`config.mk`:
```
export PLATFORM = ihp-sg13g2
export DESIGN_NAME = ej32_obuf_tx_flat
export DESIGN_NICKNAME = d
export VERILOG_FILES = /design/src/rtl/ej32_pkg.sv /design/src/rtl/ej32_obuf_tx_if.sv /design/src/rtl/ej32_baud_gen.sv /design/src/rtl/ej32_obuf_tx.sv /design/src/flat_wrapper.sv
export SDC_FILE = /design/constraint.sdc
export NUM_CORES = 1
export LEC_CHECK = 0
export ABC_AREA = 1
export ABC_CLOCK_PERIOD_IN_PS = 2100
export BUFFER_PORTS_ARGS = -buffer_cell sg13g2_buf_2
export CORE_MARGIN = 20
export CORE_UTILIZATION = 55
export DETAILED_ROUTE_END_ITERATION = 16
export GPL_TIMING_DRIVEN = 0
export PLACE_DENSITY = 0.88
export SYNTH_ARGS = -nofsm -noshare
export SYNTH_HDL_FRONTEND = slang
export SYNTH_SLANG_ARGS = --single-unit
export TNS_END_PERCENT = 10
```
`constraint.sdc`:
```
create_clock -name clk -period 2.1 [get_ports clk]
set_input_delay 0.105 -clock clk [delete_from_list [all_inputs] [get_ports clk]]
set_output_delay 0.105 -clock clk [all_outputs]
set_load 0.03 [all_outputs]
```
`src/rtl/ej32_pkg.sv`:
```
// Shared FSM state encoding and serial frame constants for the EJ32 output transmitter.
// Defining EJ32_TX_PARITY_EN adds a PARITY state between DATA and STOP.
package ej32_pkg;

    localparam int unsigned DATA_BITS = 8;
    localparam int unsigned STOP_BITS = 1;

    typedef enum logic [2:0] {
        S_IDLE,
        S_FETCH,
        S_WAIT,
        S_START,
        S_DATA,
`ifdef EJ32_TX_PARITY_EN
        S_PARITY,
`endif
        S_STOP,
        S_DONE
    } state_t;

    function automatic logic even_parity(input logic [DATA_BITS-1:0] b);
        return ^b;
    endfunction

endpackage

```
`src/rtl/ej32_obuf_tx_if.sv`:
```
// RAM read port used by the output-buffer transmitter: request/address out, grant/data back.
// The master side issues reads; read data is valid one cycle after an accepted request.
interface ej32_obuf_tx_if #(
    parameter int unsigned ASZ = 17
);
    logic           mem_re;
    logic [ASZ-1:0] mem_a;
    logic           mem_gnt;
    logic [7:0]     mem_d;

    modport master (output mem_re, output mem_a, input mem_gnt, input mem_d);
    modport slave  (input mem_re, input mem_a, output mem_gnt, output mem_d);
endinterface

```
`src/rtl/ej32_baud_gen.sv`:
```
// Bit-timing counter: pulses tick once every BAUD_DIV cycles while clr is low.
// clr holds the count at zero so the next bit period starts fresh.
module ej32_baud_gen #(
    parameter int unsigned BAUD_DIV = 208
) (
    input  logic clk,
    input  logic rst,
    input  logic clr,
    output logic tick
);
    localparam int unsigned CW = (BAUD_DIV > 1) ? $clog2(BAUD_DIV) : 1;
    localparam logic [CW-1:0] LAST = CW'(BAUD_DIV - 1);

    logic [CW-1:0] cnt;

    assign tick = !clr && (cnt == LAST);

    always_ff @(posedge clk or negedge rst) begin
        if (!rst) begin
            cnt <= '0;
        end else if (clr || tick) begin
            cnt <= '0;
        end else begin
            cnt <= cnt + 1'b1;
        end
    end
endmodule

```
`src/rtl/ej32_obuf_tx.sv`:
```
// Drains len bytes from the RAM output ring (starting at offset head) onto a UART line.
// Frames are 8N1 by default; defining EJ32_TX_PARITY_EN inserts an even-parity bit.
module ej32_obuf_tx
    import ej32_pkg::*;
#(
    parameter int unsigned OBUF     = 'h1400,
    parameter int unsigned ASZ      = 17,
    parameter int unsigned OB_SZ    = 1024,
    parameter int unsigned BAUD_DIV = 208
) (
    input  logic                     clk,
    input  logic                     rst,
    input  logic                     start,
    input  logic [$clog2(OB_SZ)-1:0] head,
    input  logic [$clog2(OB_SZ):0]   len,
    ej32_obuf_tx_if.master           mem,
    output logic                     tx,
    output logic                     busy,
    output logic                     done
);
    localparam int unsigned OW = $clog2(OB_SZ);
    localparam int unsigned BW = $clog2(DATA_BITS);

    state_t              state, state_nx;
    logic [OW-1:0]       head_q;
    logic [OW:0]         len_q;
    logic [OW:0]         idx;
    logic [BW-1:0]       bit_cnt;
    logic [DATA_BITS-1:0] shreg;
    logic [OW-1:0]       offset;
    logic                tick;
    logic                bclr;
`ifdef EJ32_TX_PARITY_EN
    logic                par;
`endif

    // Truncation to OW bits gives the modulo-OB_SZ ring wrap.
    assign offset = head_q + idx[OW-1:0];

    ej32_baud_gen #(.BAUD_DIV(BAUD_DIV)) u_baud (
        .clk  (clk),
        .rst  (rst),
        .clr  (bclr),
        .tick (tick)
    );

    always_comb begin
        state_nx   = state;
        mem.mem_re = 1'b0;
        mem.mem_a  = '0;
        tx         = 1'b1;
        busy       = 1'b0;
        done       = 1'b0;
        bclr       = 1'b1;
        unique case (state)
            S_IDLE: begin
                if (start) state_nx = (len != '0) ? S_FETCH : S_DONE;
            end
            S_FETCH: begin
                busy       = 1'b1;
                mem.mem_re = 1'b1;
                mem.mem_a  = ASZ'(OBUF) + ASZ'(offset);
                if (mem.mem_gnt) state_nx = S_WAIT;
            end
            S_WAIT: begin
                busy     = 1'b1;
                state_nx = S_START;
            end
            S_START: begin
                busy = 1'b1;
                bclr = 1'b0;
                tx   = 1'b0;
                if (tick) state_nx = S_DATA;
            end
            S_DATA: begin
                busy = 1'b1;
                bclr = 1'b0;
                tx   = shreg[0];
`ifdef EJ32_TX_PARITY_EN
                if (tick && bit_cnt == BW'(DATA_BITS - 1)) state_nx = S_PARITY;
            end
            S_PARITY: begin
                busy = 1'b1;
                bclr = 1'b0;
                tx   = par;
                if (tick) state_nx = S_STOP;
`else
                if (tick && bit_cnt == BW'(DATA_BITS - 1)) state_nx = S_STOP;
`endif
            end
            S_STOP: begin
                busy = 1'b1;
                bclr = 1'b0;
                if (tick && bit_cnt == BW'(STOP_BITS - 1))
                    state_nx = ((idx + 1'b1) < len_q) ? S_FETCH : S_DONE;
            end
            S_DONE: begin
                done     = 1'b1;
                state_nx = S_IDLE;
            end
            default: state_nx = S_IDLE;
        endcase
    end

    always_ff @(posedge clk or negedge rst) begin
        if (!rst) begin
            state   <= S_IDLE;
            head_q  <= '0;
            len_q   <= '0;
            idx     <= '0;
            bit_cnt <= '0;
        end else begin
            state <= state_nx;
            // Only an idle transmitter accepts a new request; start while busy is dropped.
            if (state == S_IDLE && start && len != '0) begin
                head_q <= head;
                len_q  <= len;
                idx    <= '0;
            end
            if (state == S_STOP && state_nx != S_STOP) idx <= idx + 1'b1;
            if (state_nx != state) bit_cnt <= '0;
            else if (tick)         bit_cnt <= bit_cnt + 1'b1;
        end
    end

    always_ff @(posedge clk) begin
        if (state == S_WAIT) begin
            shreg <= mem.mem_d;
`ifdef EJ32_TX_PARITY_EN
            par   <= even_parity(mem.mem_d);
`endif
        end else if (state == S_DATA && tick) begin
            shreg <= {1'b0, shreg[DATA_BITS-1:1]};
        end
    end
endmodule

```
`src/flat_wrapper.sv`:
```
// flat-port wrapper written by rule: the top's interface ports become plain ports
module ej32_obuf_tx_flat import ej32_pkg::*;
#(
    parameter int unsigned OBUF     = 'h1400,
    parameter int unsigned ASZ      = 17,
    parameter int unsigned OB_SZ    = 1024,
    parameter int unsigned BAUD_DIV = 208
)
  (clk, rst, start, head, len, tx, busy, done, mem_mem_re, mem_mem_a, mem_mem_gnt, mem_mem_d);
  ej32_obuf_tx_if #(.ASZ(ASZ)) mem_i ();
  input  logic clk;
  input  logic rst;
  input  logic start;
  input  logic [$clog2(OB_SZ)-1:0] head;
  input  logic [$clog2(OB_SZ):0] len;
  output logic tx;
  output logic busy;
  output logic done;
  output wire logic [$bits(mem_i.mem_re)-1:0] mem_mem_re;
  output wire logic [$bits(mem_i.mem_a)-1:0] mem_mem_a;
  input wire logic [$bits(mem_i.mem_gnt)-1:0] mem_mem_gnt;
  input wire logic [$bits(mem_i.mem_d)-1:0] mem_mem_d;
  assign mem_mem_re = mem_i.mem_re;
  assign mem_mem_a = mem_i.mem_a;
  assign mem_i.mem_gnt = mem_mem_gnt;
  assign mem_i.mem_d = mem_mem_d;
  ej32_obuf_tx #(.OBUF(OBUF), .ASZ(ASZ), .OB_SZ(OB_SZ), .BAUD_DIV(BAUD_DIV)) u_core (.clk(clk), .rst(rst), .start(start), .head(head), .len(len), .mem(mem_i), .tx(tx), .busy(busy), .done(done));
endmodule
```
Word level (Yosys, flattened, before mapping)
Cells that the tools add are included.
{"block": "totals", "regBits": 54, "latch_bits": 0, "ram_bits": 0, "romBits": 0, "in_bits": 33, "out_inout_bits": 21, "wordCells": 60, "n_memories": 0}
{"block": "op_classes", "add_sub_neg": 5, "mul": 0, "div": 0, "n_lt_le_gt_ge": 1, "eq_ne": 10, "shift": 0, "mux": 21, "n_bitwise": 0, "n_reduce_logical": 16}
{"operator": "3-bit two-way mux", "count": 9}
{"operator": "8-bit two-way mux", "count": 3}
{"operator": "11-bit two-way mux", "count": 2}
{"operator": "3-bit one-hot mux with 6 select lines", "count": 1}
{"operator": "17-bit two-way mux", "count": 1}
{"operator": "13-bit by 10-bit adder with 14-bit output (first input constant)", "count": 1}
{"operator": "3-bit equality test (second input constant)", "count": 4}
{"operator": "11-bit by 1-bit adder with 11-bit output (second input constant)", "count": 1}
{"operator": "11-bit < comparator", "count": 1}
{"operator": "11-bit nonzero test", "count": 1}
{"operator": "10-bit adder", "count": 1}
{"operator": "8-bit by 1-bit adder with 8-bit output (second input constant)", "count": 1}
{"operator": "8-bit equality test (second input constant)", "count": 1}
{"operator": "1-bit logical AND", "count": 7}
{"operator": "3-bit by 2-bit equality test with 1-bit output (second input constant)", "count": 2}
{"operator": "3-bit logical NOT", "count": 2}
{"operator": "2-bit nonzero test", "count": 3}
{"operator": "5-bit OR reduction", "count": 1}
{"operator": "1-bit two-way mux", "count": 4}
{"operator": "3-bit by 1-bit adder with 3-bit output (second input constant)", "count": 1}
{"operator": "3-bit by 1-bit equality test with 1-bit output (second input constant)", "count": 1}
{"operator": "3-bit != test", "count": 1}
{"operator": "3-bit != test (second input constant)", "count": 1}
{"operator": "3-bit OR reduction", "count": 1}
{"operator": "other kinds (2)", "count": 2}

Logic depth before layout (Yosys ltp)
{"block": "logic_depth", "word_depth": 9, "mapped_depth": 23, "ltp_nobuf": 22}

By module
From an unflattened synthesis, not the netlist that was laid out.
{"block": "hier_totals", "hier_cells": 391, "hier_area_um2": 5740.7}
{"module": "ej32_obuf_tx", "n_inst": 1, "cells_each": 347, "area_each_um2": 5067.5, "seq_area_each_um2": 2253.5}
{"module": "ej32_baud_gen", "n_inst": 1, "cells_each": 44, "area_each_um2": 673.1, "seq_area_each_um2": 391.9}

Least setup slack after synthesis
No wires, ideal clock.
{"block": "synth_path", "path_type": "reg2out", "start": "register u_core.idx[1]", "end": "output port mem_mem_a[9]", "arrival_ns": 1.661, "t_required_ns": 1.995, "slack_ns": 0.334, "stages_incl_launch_ff": 20, "path_buffers": 0, "cell_sequence": "dfrbpq_1 > xor2_1 > nand2_1 > nand2_1 > nand2_1 > o21ai_1 > nand2_1 > o21ai_1 > nand2_1 > nand2_1 > nand2_1 > nand2_1 > nand2_1 > nand2_1 > nand2_1 > nand2_1 > nand2_1 > nand2_1 > nor2b_1 > nor3_1"}
{"block": "synth_via", "elab_chain_len": 3}
{"item": "start: declaration", "line_no": "ej32_obuf_tx.sv:27", "text": "logic [OW:0] idx;"}
{"item": "start signal: assignment", "line_no": "ej32_obuf_tx.sv:120", "text": "if (state == S_STOP && state_nx != S_STOP) idx <= idx + 1'b1;"}
{"item": "10-bit adder", "line_no": "ej32_obuf_tx.sv:38", "text": "assign offset = head_q + idx[OW-1:0];"}
{"item": "13-bit by 10-bit adder with 14-bit output", "line_no": "ej32_obuf_tx.sv:62", "text": "mem.mem_a = ASZ'(OBUF) + ASZ'(offset);"}
{"item": "17-bit two-way mux", "line_no": "ej32_obuf_tx.sv:55", "text": "unique case (state)"}
{"item": "end: declaration", "line_no": "flat_wrapper.sv:20", "text": "output wire logic [$bits(mem_i.mem_a)-1:0] mem_mem_a;"}
No other way between the ends.

Worst setup path after layout
{"block": "layout_path", "start": "register u_core.idx[1]", "end": "register u_core.idx[7]"}
{"block": "layout_via", "elab_chain_len": 8}
{"item": "11-bit by 1-bit adder with 11-bit output *", "line_no": "ej32_obuf_tx.sv:95", "text": "state_nx = ((idx + 1'b1) < len_q) ? S_FETCH : S_DONE;"}
{"item": "11-bit < comparator *", "line_no": "ej32_obuf_tx.sv:95"}
{"item": "3-bit two-way mux *", "line_no": "ej32_obuf_tx.sv:95"}
{"item": "3-bit two-way mux *", "line_no": "ej32_obuf_tx.sv:94", "text": "if (tick && bit_cnt == BW'(STOP_BITS - 1))"}
{"item": "3-bit one-hot mux with 6 select lines *", "line_no": "ej32_obuf_tx.sv:55"}
{"item": "named net u_core.state_nx[2]", "line_no": "ej32_obuf_tx.sv:24", "text": "state_t state, state_nx;"}
{"item": "3-bit != test *", "line_no": "ej32_obuf_tx.sv:120"}
{"item": "1-bit logical AND *", "line_no": "ej32_obuf_tx.sv:120"}
{"item": "11-bit two-way mux or 2-bit nonzero test (tied branches)"}
The timed path passes the listed nets; every way through them passes the cells marked *.
A chain may end at the register's enable or synchronous reset.

==> impl_metrics.tcl <==
set metrics [dict create \
    status "complete, no violations" \
    drv_cap 0 \
    period_needed_ns 2.04 \
    rows 26 \
    netlist_instances 414 \
    syn_area_per_cell_um2 14.1 \
    wl_metal2_um 5550 \
    fmax_ghz 0.490 \
    p_seq_share_pct 57.9 \
    metal4_usage_pct 0 \
    netlist.top_cell.by_area "dfrbpq_1" \
    required_ns 2.21 \
    routed_via_density 5.65 \
    r2r_end "u_core.idx[7]" \
    cts_tree "built" \
    hp-class "primary input to flop" \
    initial_core_util_pct 57.7 \
    worstSetupStartpointType "flop" \
    wl_metal3_um 4980 \
    fin_setup_tns_ns 0 \
    syn_to_final_growth_pct 18.6 \
    dpl.cell_count 492 \
    grt_pass1_wl_um 17300 \
    p_int_mw 2.35 \
    switching_power_uw 952 \
    die_x_um 143 \
    h-tree-depth 3 \
    cp-startpoint "u_core.idx[1]" \
    path_max_fanout 8 \
    clkSinkCount 54 \
    critPathTopFamily "simple AND/OR/NAND/NOR gates" \
    synth_ff_type "dfrbpq_1" \
    pre_cts_ws_ns -0.00535 \
    overflow 0 \
    ys_types 27 \
    drc_errors 0 \
    period_share_pct 97.1 \
    insertion_delay_ns 0.23 \
    antenna_cells 0 \
    first_pass_iters 5 \
    cts-buffers-inserted 9 \
    worst-setup-path-type "flop to flop" \
    die_h_um 143 \
    wl_per_cell_um 21.0 \
    tap_cells 0 \
    ys_ff_latch 54 \
    power_density_mw_per_mm2 479 \
    report.final.setup_viol 0 \
    rrSetupSlack_ns 0.06 \
    finalMaxSlewViolations 0 \
    num_vias 2980 \
    peakVddDrop_mv 6.11 \
    antenna_found_initial 0 \
    wirelength_um 11100 \
    grtUsagemetal3_pct 12.0 \
    final_layout_size_suffix_gt1_share_pct 19.4 \
    r2r_cells 23 \
    synth_top_cells_by_area "dfrbpq_1, nand2_1, nor2_1" \
    path_common_cell "nand2_2" \
    synth.top_cell.area_share_pct 45.4 \
    p_clk_share_pct 11.1 \
    place.gp.congestion 0.514 \
    skew_ns 0.00500 \
    r2r_start "u_core.idx[1]" \
    wl_metal4_um 494 \
    nets 560 \
    tightest_slew_ns 0.507 \
    grt_use_metal2_pct 18.0 \
    crit_arrival_ns 2.15 \
    clkTransAtPathRegs_ns 0.05 \
    cp_num_buf_inv 4 \
    detail-route-antenna-nets 0 \
    drv_fanout 0 \
    port_buffers 48 \
    setup_slack_ns 0.0610 \
    switching_share_pct 28.8 \
    maxSlewHeadroom_pct 79.8 \
    slowest_stage "dfrbpq_2" \
    synth_top_cells_by_count "nand2_1, dfrbpq_1, inv_1, nor2_1, o21ai_1" \
    hpwl_um 8530 \
    fin_area_mm2 0.00691 \
    dpl_cell_area_mm2 0.00648 \
    cts_buffer_depth 2 \
    cts_root_buffer "buf_4" \
    final_core_util_pct 68.4 \
    grt_most_used_layer "Metal2" \
    yosysSeqAreaShare_pct 45.4 \
    syn_area_mm2 0.00582 \
    holdWs_ns 0.0411 \
    die-area_mm2 0.0204 \
    drtIter0Drc 162 \
    hold_viol 0 \
    cp-end-kind "flop" \
    finalPower_mw 3.31 \
    yosysWarnings 1 \
    io_pins 54 \
    synth.most_common_cell "nand2_1" \
    combPwrFrac_pct 31.0 \
    finalNonFillerCells 527 \
    p_leak_nw 239 \
    endpoint "u_core.idx[7]" \
    groute.usage.overall_pct 7.33 \
    grt_max_degree 9 \
    cp.depth 23 \
    crit_chain "buf_2 > nand2_2 > nor2_2 > nand3_1 > nor2_2 > nand3_1 > buf_1 > nor2_2 > nand2_2 > nand2_2 > nand2_2 > a21oi_2 > nand2_2 > nand2_2 > nand2_2 > nand2_2 > nand2_2 > nand2_2 > nand2_2 > buf_8 > buf_8 > nand3_1 > nand2_1" \
    grt_pass1_vias 2976 \
    slowest_delay_ns 0.22 \
    core_area_mm2 0.0101 \
]
registers in the layout (all words and copies together), names as in the netlist:
name,count
u_core.len_q,11
u_core.u_baud.cnt,8
u_core.shreg,8
u_core.bit_cnt,3
u_core.state,3
u_core.head_q,10
u_core.idx,11
cell type report:
cell class,instances,area [µm²]
fill,500,3190
multi-input combinational,298,2820
sequential,54,2650
timing repair buffer,91,797
inverter,42,229
buffer,18,178
clock buffer,9,131
tie,13,94.3
clock inverter,2,10.9
layout by cell type, fill, tap and decap left out:
cell / synthesis / layout
a21oi_1: 17 / 16
a21oi_2: 1 / 2
and3_1: 2 / 2
buf_1: 14 / 54
buf_2: 0 / 48
buf_4: 2 / 11
buf_8: 2 / 5
dfrbpq_1: 54 / 52
dfrbpq_2: 0 / 2
inv_1: 42 / 44
mux2_1: 10 / 10
nand2_1: 82 / 69
nand2_2: 13 / 26
nand2b_1: 10 / 10
nand3_1: 25 / 25
nand3b_1: 8 / 8
nand4_1: 6 / 6
nor2_1: 42 / 42
nor2_2: 5 / 5
nor2b_1: 12 / 12
nor3_1: 17 / 16
nor3_2: 1 / 2
nor4_1: 1 / 1
nor4_2: 1 / 1
o21ai_1: 30 / 30
tiehi: 1 / 8
tielo: 1 / 5
xnor2_1: 6 / 6
xor2_1: 9 / 9
power groups by stage:
stage	combinational [mW]	clock (mW)	sequential [mW]
after floorplan	0.694	0	1.89
after global placement	0.918	0	1.92
after detailed placement	0.981	0	1.93
after CTS	0.990	0.377	1.91
after global routing	1.14	0.412	1.94
final	1.03	0.367	1.91
worst min path at each step:
| stage | from | endpoint | cells after the start |
|---|---|---|---|
| after CTS | mem_mem_d[7] | u_core.shreg[7] | 3 |
| after detailed placement | u_core.u_baud.cnt[0] | u_core.u_baud.cnt[0] | 1 |
| after global routing | mem_mem_d[7] | u_core.shreg[7] | 3 |
| final | mem_mem_d[7] | u_core.shreg[7] | 3 |
| after global placement | u_core.u_baud.cnt[0] | u_core.u_baud.cnt[0] | 1 |
| after floorplan | rst | u_core.bit_cnt[0] | 0 |
repair_timing:
action / in CTS / in global routing
setup buffers: 6 / 18
hold buffers: 0 / 0
cloned: 0 / 0
pin swaps: 2 / 13
setup endpoints to repair: 9 / 11
gates resized for setup: 2 / 24
worst min-delay path, cell delays in order:
cell and delay [ns]:
buf_2 0.06, nand2_1 0.03, o21ai_1 0.04
layer usage:
layer / vias up / part of all wire [%]
Metal5: - / 0.41
Metal4: 5 / 4.5
Metal3: 84 / 45
Metal2: 1308 / 50
Metal1: 1583 / -
cells by family after synthesis:
logic type,Yosys count,synth area share (%)
DFF,54,45.4
buffers and inverters,60,6.98
xor gates and xnor gates,15,3.74
and+or+nand+nor,225,32.9
muxes,10,3.12
AOI/OAI and AO/OA,48,7.57
other,2,0.249
No activity file was read; power rests on OpenSTA's default activity.
